## config.mk

```make
export PLATFORM = asap7
export DESIGN_NAME = m65c02_add_seq
export DESIGN_NICKNAME = d
export VERILOG_FILES = /design/src/rtl/m65c02_add_seq_pkg.sv /design/src/rtl/m65c02_add_seq.sv
export SDC_FILE = /design/constraint.sdc
export NUM_CORES = 1
export LEC_CHECK = 0
export BUFFER_PORTS_ARGS = -buffer_cell BUFx2_ASAP7_75t_R
export CORE_ASPECT_RATIO = 0.9
export CORE_MARGIN = 1
export CORE_UTILIZATION = 59
export CORNER = TC
export CTS_BUF_LIST = BUFx4_ASAP7_75t_R
export CTS_CLUSTER_SIZE = 20
export DETAILED_ROUTE_END_ITERATION = 12
export PLACE_DENSITY = 0.94
export SKIP_CTS_REPAIR_TIMING = 1
export SLEW_MARGIN = 0
export SYNTH_ARGS = -nofsm -noshare
export SYNTH_HDL_FRONTEND = slang
export SYNTH_SLANG_ARGS = --single-unit
```

## constraint.sdc

```tcl
# times in ps, capacitances in fF
create_clock -name Clk -period 400 [get_ports Clk]
set_input_delay 20 -clock Clk [delete_from_list [all_inputs] [get_ports Clk]]
set_output_delay 20 -clock Clk [all_outputs]
set_load 5 [all_outputs]
```

## src/rtl/m65c02_add_seq_pkg.sv

```systemverilog
// Shared definitions for the multi-byte ADC/SBC sequencer.
//   state_t      : sequencer FSM encoding
//   OP_ADD/OP_SUB: values of the Op request bit
//   NBYTES_MIN/MAX: legal range of the operand width parameter
package m65c02_add_seq_pkg;

    typedef enum logic [1:0] {
        ST_IDLE = 2'b00,
        ST_RUN  = 2'b01,
        ST_DONE = 2'b10
    } state_t;

    localparam logic OP_ADD = 1'b0;
    localparam logic OP_SUB = 1'b1;

    localparam int NBYTES_MIN = 1;
    localparam int NBYTES_MAX = 4;

endpackage

```

## src/rtl/m65c02_add_seq.sv

```systemverilog
// Multi-byte sequencer for the shared 8-bit binary/decimal adder.
// Accepts one ADC/SBC request of 1 or NBYTES bytes and walks the adder one
// byte per cycle, low byte first, chaining the carry. Collects Sum and N/V/Z/C.
// Ports:
//   Clk, Rst_N              : clock, async active-low reset
//   Req, Op, D, W, A, B, Ci : request (sampled in IDLE only) and operands
//   Busy, Done              : not-idle status, one-cycle result strobe
//   Sum, Co, OV, N, Z, Err  : result, flags, sticky adder-invalid error
//   En_AU, En_DU, AddOp, AddQ, AddR, AddCi : adder drive (zero outside RUN)
//   AddOut, AddOV, AddVal   : adder result {carry,sum}, overflow, valid
module m65c02_add_seq
    import m65c02_add_seq_pkg::*;
#(
    parameter int NBYTES = 2
) (
    input  logic                  Clk,
    input  logic                  Rst_N,
    input  logic                  Req,
    input  logic                  Op,
    input  logic                  D,
    input  logic                  W,
    input  logic [8*NBYTES-1:0]   A,
    input  logic [8*NBYTES-1:0]   B,
    input  logic                  Ci,
    output logic                  Busy,
    output logic                  Done,
    output logic [8*NBYTES-1:0]   Sum,
    output logic                  Co,
    output logic                  OV,
    output logic                  N,
    output logic                  Z,
    output logic                  Err,
    output logic                  En_AU,
    output logic                  En_DU,
    output logic                  AddOp,
    output logic [7:0]            AddQ,
    output logic [7:0]            AddR,
    output logic                  AddCi,
    input  logic [8:0]            AddOut,
    input  logic                  AddOV,
    input  logic                  AddVal
);

    localparam int IDX_W = (NBYTES > 1) ? $clog2(NBYTES) : 1;
    localparam logic [IDX_W-1:0] LAST_IDX = IDX_W'(NBYTES - 1);

    if (NBYTES < NBYTES_MIN || NBYTES > NBYTES_MAX) begin : g_bad_nbytes
        $error("m65c02_add_seq: NBYTES out of range");
    end

    state_t              state, state_nxt;
    logic [IDX_W-1:0]    idx;
    logic [8*NBYTES-1:0] a_r, b_r, sum_nxt;
    logic                op_r, d_r, w_r, ci_r, carry_r;
    logic                run, last;

    assign run  = (state == ST_RUN);
    // W=0 finishes on the first byte; W=1 on the top byte.
    assign last = ~w_r | (idx == LAST_IDX);

    // FSM state register
    always_ff @(posedge Clk or negedge Rst_N) begin
        if (!Rst_N) state <= ST_IDLE;
        else        state <= state_nxt;
    end

    always_comb begin
        state_nxt = state;
        case (state)
            ST_IDLE: if (Req) state_nxt = ST_RUN;
            ST_RUN:  if (last) state_nxt = ST_DONE;
            ST_DONE: state_nxt = ST_IDLE;
            default: state_nxt = ST_IDLE;
        endcase
    end

    // Sum with the current adder byte merged in; Z is taken from this so the
    // last byte is included in the same edge that captures it.
    always_comb begin
        sum_nxt = Sum;
        sum_nxt[{idx, 3'b000} +: 8] = AddOut[7:0];
    end

    always_ff @(posedge Clk or negedge Rst_N) begin
        if (!Rst_N) begin
            a_r     <= '0;
            b_r     <= '0;
            op_r    <= 1'b0;
            d_r     <= 1'b0;
            w_r     <= 1'b0;
            ci_r    <= 1'b0;
            carry_r <= 1'b0;
            idx     <= '0;
            Sum     <= '0;
            Co      <= 1'b0;
            OV      <= 1'b0;
            N       <= 1'b0;
            Z       <= 1'b0;
            Err     <= 1'b0;
        end else begin
            case (state)
                ST_IDLE: if (Req) begin
                    a_r  <= A;
                    b_r  <= B;
                    op_r <= Op;
                    d_r  <= D;
                    w_r  <= W;
                    ci_r <= Ci;
                    idx  <= '0;
                    Sum  <= '0;   // upper bytes stay 0 for an 8-bit op
                end
                ST_RUN: begin
                    Sum     <= sum_nxt;
                    carry_r <= AddOut[8];
                    if (!AddVal) Err <= 1'b1;
                    if (last) begin
                        Co <= AddOut[8];
                        OV <= AddOV;
                        N  <= AddOut[7];
                        Z  <= ~|sum_nxt;
                    end else begin
                        idx <= idx + 1'b1;
                    end
                end
                default: ;
            endcase
        end
    end

    assign Busy  = (state != ST_IDLE);
    assign Done  = (state == ST_DONE);

    // Adder drive is gated by RUN so an async reset drops the enables at once.
    assign En_AU = run & ~d_r;
    assign En_DU = run &  d_r;
    assign AddOp = run &  op_r;
    assign AddQ  = run ? a_r[{idx, 3'b000} +: 8] : 8'h00;
    assign AddR  = run ? b_r[{idx, 3'b000} +: 8] : 8'h00;
    assign AddCi = run & ((idx == '0) ? ci_r : carry_r);

endmodule

```

Word-level counts from Yosys, hierarchy flattened

Index checks and enable logic that the tools add are counted.

Bits of input ports: 50
Logic and storage cells: 57
Output and inout bits: 43
Flip-flop bits (word level): 61

Reduce and logical (&&, ||, !) cells: 11
Mux-type cells: 12
Bitwise gates (word level): 8
Eq/ne operators: 5
Add/subtract/negate cells: 2
Shift-type cells: 4

Operator list:

| kind                   | count |
|---|---|
| $pmux 16 s2            | 1 |
| $shiftx 16x5->8        | 2 |
| $bwmux 16              | 1 |
| $mux 16                | 1 |
| $mux 8                 | 2 |
| $reduce_or 16->1       | 1 |
| $shift 8x6->16 const A | 1 |
| $shiftx 8x6->16        | 1 |
| $reduce_and 2->1       | 5 |
| $neg 4->6              | 1 |
| $and 1x1->1            | 4 |
| $mux 2                 | 2 |
| $ne 2x2->1 const B     | 2 |
| $pmux 2 s2             | 1 |
| $reduce_bool 2->1      | 2 |
| $mux 1                 | 3 |
| $not 1->1              | 3 |
| $reduce_and 3->1       | 1 |
| $eq 2x1->1 const B     | 1 |
| $eq 2x2->1 const B     | 1 |
| $logic_not 2->1        | 1 |
| $ne 2x1->1 const B     | 1 |
| $pmux 1 s2             | 1 |
| $add 1x1->1 const B    | 1 |
| other kinds (2)        | 2 |

Depth between registers and ports, before layout

Gate-level depths: netlist of run 1.

Depth after elaboration: 5
Gate-level depth with buffers: 6
Mapped depth without buffers: 4

Least setup slack after synthesis of run 1

OpenSTA, ideal clock, no wires.

Kind: register to register
From: register state[0]
To: register Z
Data required time: 391.3 ps
Setup slack: 172.7 ps
Clock period less this slack: 227.3 ps
Setup time: 8.7 ps
Cell stages (with the launch flop): 6
Path buffers: 1
Arrival: 218.6 ps
Cell sequence: DFFASRHQNx1 INVx3 OA211x2 BUFx6f OA211x2 AO32x1

Word-level cells in the longest chain between the ends: 2

Ends and longest elaborated chain:

| item                              | RTL line              | text |
|---|---|---|
| start: declaration                | m65c02_add_seq.sv:51  | `state_t state, state_nxt;` |
| start signal: assignment          | m65c02_add_seq.sv:64  | `else state <= state_nxt;` |
| $eq 2x1->1                        | m65c02_add_seq.sv:101 | `case (state)` |
| $reduce_and 2->1 (no source line) | n/a                   |  |
| end signal: assignment            | m65c02_add_seq.sv:120 | `Z <= ~\|sum_nxt;` |
| end: declaration                  | m65c02_add_seq.sv:31  | `output logic Z,` |

Every way passes these cells.
A chain may end at the register's enable or synchronous reset.

Final worst setup path of run 1

From: register state[1]
To: output AddR[0]

Word-level cells in the longest chain between the ends: 2

Ends and longest elaborated chain:

| item             | RTL line              | text |
|---|---|---|
| $eq 2x1->1       | m65c02_add_seq.sv:57  | `assign run = (state == ST_RUN);` |
| $mux 8           | m65c02_add_seq.sv:138 | `assign AddR = run ? b_r[{idx, 3'b000} +: 8] : 8'h00;` |
| end: declaration | m65c02_add_seq.sv:37  | `output logic [7:0] AddR,` |

Every way passes these cells.

==> impl_metrics.csv, run 1 <==
group,metric,value,unit
clock_tree,cts_sinks,61,
timing,setup_tns,0,ps
timing,finalClockSkew,3.21,ps
placed_design,place_inst,488,
timing,slew_headroom,14.3,%
timing,post-route-period-util,86.2,%
timing,final_max_slew_viol_count,0,
yosys,yosysSeqAreaShare,54.0,%
floorplanning,fp.dieW,11.0,um
floorplanning,pin_count,93,
placed_design,placedInstanceArea,52.5,sq um
final_layout,layout-drive-gt1-share,44.0,%
min_path,hold_path.class,"in -> reg",
job,drv_cap,0,
clock_tree,cts_tree,"done",
floorplanning,start_util,61.4,%
yosys,async_flop_share,100,%
setup_path,critPathCaptureType,"output port",
routing,post_drt_via_cell_ratio,6.49,
setup_path,reg2reg_to,"a_r[11]",
clock_tree,cts.path.max_buffers,2,
floorplanning,num_rows,29,
setup_path,regToRegSetupSlack,120,ps
clock_tree,cts_made_buffers,9,
yosys,syn_area,42.8,sq um
final_layout,fin_util,84.5,%
yosys,yosysWarningCount,1,
routing,drcViolationCount,0,
global_route,grt_pass1_vias,3064,
setup_path,crit_type,"reg -> out",
setup_path,crit_path_start_kind,"register",
min_path,hold_end,"Sum[13]",
final_layout,fin_area,58.9,sq um
global_route,grt_max_degree,62,
yosys,synth_ff_type,"DFFASRHQNx1",
timing,setup_viol,0,
placed_design,place_congestion,0.541,
pwr,vdd_drop_max,0.00513,V
clock_tree,cts_root_buf,"BUFx4",
floorplanning,die_y,10.1,um
yosys,yosysMostFrequentCell,"DFFASRHQNx1",
clock_tree,clk_latency,60,ps
yosys,syn_inst,294,
final_layout,syn_to_final_growth,37.7,%
timing,worstMarginPinSlew,274,ps
global_route,grt_use_total,9.89,%
yosys,synth_top_area_share,54.0,%
floorplanning,die-area,111,sq um
final_layout,nets,562,
yosys,yosys-top-cells-count,"DFFASRHQNx1 (61), INVx1 (45), AO21x1 (44)",
routing,drt_iter0_drc,131,
global_route,grt_pass1_wl,1400,um
clock_tree,cts_max_level,3,
yosys,avgSynthCellArea,0.146,sq um
timing,max_freq,2.90,GHz
setup_path,rr_worst_depth,4,
final_layout,final-instance-count-excl-fill,574,
global_route,grt-ovfl-total,0,
timing,final.setup.worst_slack,55.1,ps
placed_design,post-place-ws,127,ps
status,status,"completed",
clock_tree,clk_pin_slew_worst_paths,20,ps
timing,hold_viol_final,0,
yosys,ys_types,23,
placed_design,io_buffers,92,
pwr,power_leakage,39.8,nW
setup_path,cp_max_fo,34,
min_path,worstHoldStart,"AddOut[5]",
pwr,power_density,15300,nW/um^2
timing,period_minus_slack,345,ps
floorplanning,core-area,69.8,sq um
timing,timing.hold.ws,3.03,ps
pwr,finalPower,0.904,mW
routing,routedWlPerCell,1.84,um
routing,postRouteAntennaNets,0,
timing,rsz0062_at_grt,"no",
routing,drt_wl_total,1060,um
min_path,whs_path_depth,3,
yosys,ys_ff_latch,61,
setup_path,worstPathRequired,380,ps
setup_path,cp_data_arrival_time,325,ps
yosys,synthTopCellsByArea,"DFFASRHQNx1 (54%), AO21x1 (9.0%), OA211x2 (5.2%)",
final_layout,diodes,0,
routing,firstDrtPassIters,4,
routing,vias,3728,
setup_path,timing.rr.start,"state[1]",
placed_design,hpwl,641,um
yosys,yosysTopAreaCell,"DFFASRHQNx1",
[layout by cell type (no fill, tap or decap), drive strengths merged]
master / n
BUF: 176
DFFASRHQN: 61
TIEHI: 61
INV: 52
AO21: 44
NOR2: 24
AND2: 23
NAND2: 21
OA211: 19
AO32: 17
AND3: 6
OAI21: 3
AND5: 3
AND4: 2
OA22: 1
OA21: 1
OR3: 1
OAI22: 1
[metal layers]
metal  global-route usage [%]  wire length [um]  vias to the layer above
M1                          -                 -                     1353
M3                       19.8               535                      377
M4                       3.56               149                       61
M7                          0                 0                        -
M6                          0                 0                        0
M2                       21.6               320                     1937
M5                       3.75                52                        0
[power by group]
group | internal, mW | total, mW | switching, mW
Combinational | 0.190 | 0.463 | 0.273
Sequential | 0.278 | 0.332 | 0.0539
Clock | 0.0478 | 0.110 | 0.0620
[kinds of logic (layout without fill, tap and decap cells)]
family                 after synthesis  after routing  synth area share (%)
DFF                                 61             61                  54.0
other                                1             61                 0.102
and+or+nand+nor                     80             80                  16.6
buffers and inverters               66            228                  8.72
AOI/OAI and AO/OA                   86             86                  20.5
[worst max path at each step]
stage	slack, ps	cells past startpoint	start	endpoint
floorplan	173	5	state[0]	Z
global placement	135	3	state[1]	AddQ[6]
detailed placement	127	4	state[0]	Sum[8]
CTS	65	3	state[1]	AddR[7]
global route	51	3	state[1]	AddR[1]
finish	55	3	state[1]	AddR[0]
[registers in the layout (all words and copies together) (netlist names)]
signal / count
Sum: 16
a_r: 16
b_r: 16
state: 2
Co: 1
Err: 1
N: 1
OV: 1
Z: 1
carry_r: 1
ci_r: 1
d_r: 1
idx: 1
op_r: 1
w_r: 1
[cell type report]
cell class,instances,area [sq um]
repair buffers,166,12.1
tie cells,61,2.67
clock inverters,5,0.292
clock buffers,10,1.02
flip-flops and latches,61,23.1
inverters,47,2.10
multi-input cells,166,15.9
well taps,58,1.69
fillers,276,10.8
[critical path, cell delays in order, from the launching register on]
cell and delay (ps):
DFFASRHQNx1 93, AND2x2 69, OA211x2 63, BUFx2 30
(Power assumes the default switching activity.)
==> run 2: changes to the inputs <==
Settings changed: CORE_UTILIZATION 59 to 49, PLACE_DENSITY 0.94 to 0.84.
Clock period 400 ps to 310 ps, I/O delays scaled along.
==> run 2 against run 1 <==
Critical path depth up 1. Power up 29%. Largest cell class unchanged. Sequential share of layout area down 0.78 points. Critical endpoint is now AddQ[3].
==> impl_metrics.csv, run 2 (same netlist as run 1, synthesis figures left out) <==
group,metric,value,unit
clock_tree,cts.path.max_buffers,2,
final_layout,fin_area,60.1,sq um
placed_design,post-place-ws,40.8,ps
final_layout,reg_top3,"Sum (16), a_r (16), b_r (16)",
routing,vias,3619,
setup_path,endpoint,"AddQ[3]",
timing,slew_headroom,56.5,%
timing,setup_viol,0,
floorplanning,die_y,10.9,um
routing,firstDrtPassIters,4,
final_layout,syn_to_final_growth,40.5,%
routing,post_drt_via_cell_ratio,6.13,
setup_path,cp_max_fo,34,
final_layout,final_common_cell,"BUFx2",
timing,setup_tns,0,ps
routing,dr_wl_m4,130,um
setup_path,reg2reg_to,"a_r[8]",
setup_path,regToRegSetupSlack,57,ps
placed_design,hpwl,627,um
timing,hold_viol_final,0,
final_layout,final-instance-count-excl-fill,590,
setup_path,crit_path_start_kind,"register",
timing,final_max_slew_viol_count,0,
setup_path,timing.rr.start,"state[1]",
timing,timing.hold.ws,2.40,ps
routing,m3WireLength,488,um
clock_tree,cts_sinks,61,
routing,drt_wl_total,965,um
final_layout,final_cell_mix,"BUFx2 (171), DFFASRHQNx1 (61), TIEHIx1 (61)",
setup_path,crit_type,"reg -> out",
routing,drcViolationCount,0,
timing,max_freq,3.34,GHz
min_path,hold_path.class,"in -> async",
final_layout,layout-drive-gt1-share,45.1,%
timing,post-route-period-util,96.6,%
pwr,vdd_drop_max,0.00555,V
timing,rsz0062_at_grt,"no",
clock_tree,cts_max_level,3,
floorplanning,pin_count,93,
status,status,"completed",
placed_design,placedInstanceArea,52.9,sq um
placed_design,place_inst,496,
job,drv_cap,0,
final_layout,fillers,402,
timing,final.setup.worst_slack,10.7,ps
clock_tree,cts_made_buffers,9,
pwr,power_leakage,41.0,nW
routing,wl_m2,291,um
floorplanning,num_rows,32,
timing,period_minus_slack,299,ps
clock_tree,clk_pin_slew_worst_paths,20,ps
floorplanning,fp.dieW,11.9,um
setup_path,cp-startpoint,"state[0]",
clock_tree,clk_latency,60,ps
setup_path,worstPathRequired,295,ps
routing,postRouteAntennaNets,0,
pwr,finalPower,1.17,mW
routing,drt_iter0_drc,116,
floorplanning,core-area,84.4,sq um
setup_path,cp_data_arrival_time,284,ps
global_route,grt_pass1_wl,1410,um
floorplanning,die-area,129,sq um
global_route,grt_use_total,8.55,%
setup_path,critPathCaptureType,"output port",
final_layout,fin_util,71.2,%
setup_path,critical-path-max-stage-delay,79,ps
routing,highest_layer,"M5",
timing,finalClockSkew,3.32,ps
global_route,grt_pass1_vias,3097,
setup_path,rr_worst_depth,4,
routing,routedWlPerCell,1.64,um
clock_tree,cts_root_buf,"BUFx4",
timing,worstMarginPinSlew,139,ps
placed_design,io_buffers,92,
placed_design,place_congestion,0.556,
clock_tree,cts_tree,"done",
pwr,power_density,19400,nW/um^2
global_route,grt_max_degree,62,
final_layout,diodes,0,
global_route,grt-ovfl-total,0,
setup_path,critPathSlowestCell,"DFFASRHQNx1",
final_layout,nets,572,
floorplanning,start_util,50.7,%
setup_path,path_cells,"INVx3 -> AND2x4 -> OA211x2 -> BUFx2",
==> run 2: cell types whose count changed in the layout (fill, tap and decap cells not counted), sizes merged <==
cell,previous run,this run
BUF,176,188
INV,52,50
==> run 2: critical path, delay by kind of cell, from the launching register on <==
kind / cells / cell delay, ps
buffers and inverters: 2 / 51
AND/OR/NAND/NOR: 1 / 41
flip-flops: 1 / 79
AO/OA/AOI/OAI: 1 / 48
==> run 2: routing by layer <==
layer  global-route usage [%]  up-vias
M1                          -     1373
M2                       18.1     1897
M3                       16.3      289
M4                       3.77       60
M5                       4.16        0
M6                          0        0
M7                          0        -
==> run 2: layout make-up <==
class                   instances  area (sq um)  area share, %
well taps                      64          1.87           3.10
inverters                      47          2.10           3.49
clock buffers                  12          1.22           2.04
tie cells                      61          2.67           4.44
multi-input cells             166          16.0           26.5
repair buffers                176          13.0           21.6
clock inverters                 3         0.175          0.291
flip-flops and latches         61          23.1           38.4
==> run 2: how the worst min path moves through the flow <==
stage                     slack [ps]      end       from  depth (start not counted)
final                              2   Sum[9]      Rst_N                          4
after CTS                        -39      Err     AddVal                          2
after floorplan                   -6       Co      Rst_N                          0
after detailed placement          28      Err     AddVal                          2
after global routing             0.5  Sum[15]  AddOut[7]                          3
after global placement            28      Err     AddVal                          2
==> run 2: power breakdown <==
group | total [mW] | internal, mW | switching, mW
sequential | 0.423 | 0.358 | 0.0648
combinational | 0.595 | 0.251 | 0.344
clock | 0.150 | 0.0713 | 0.0783
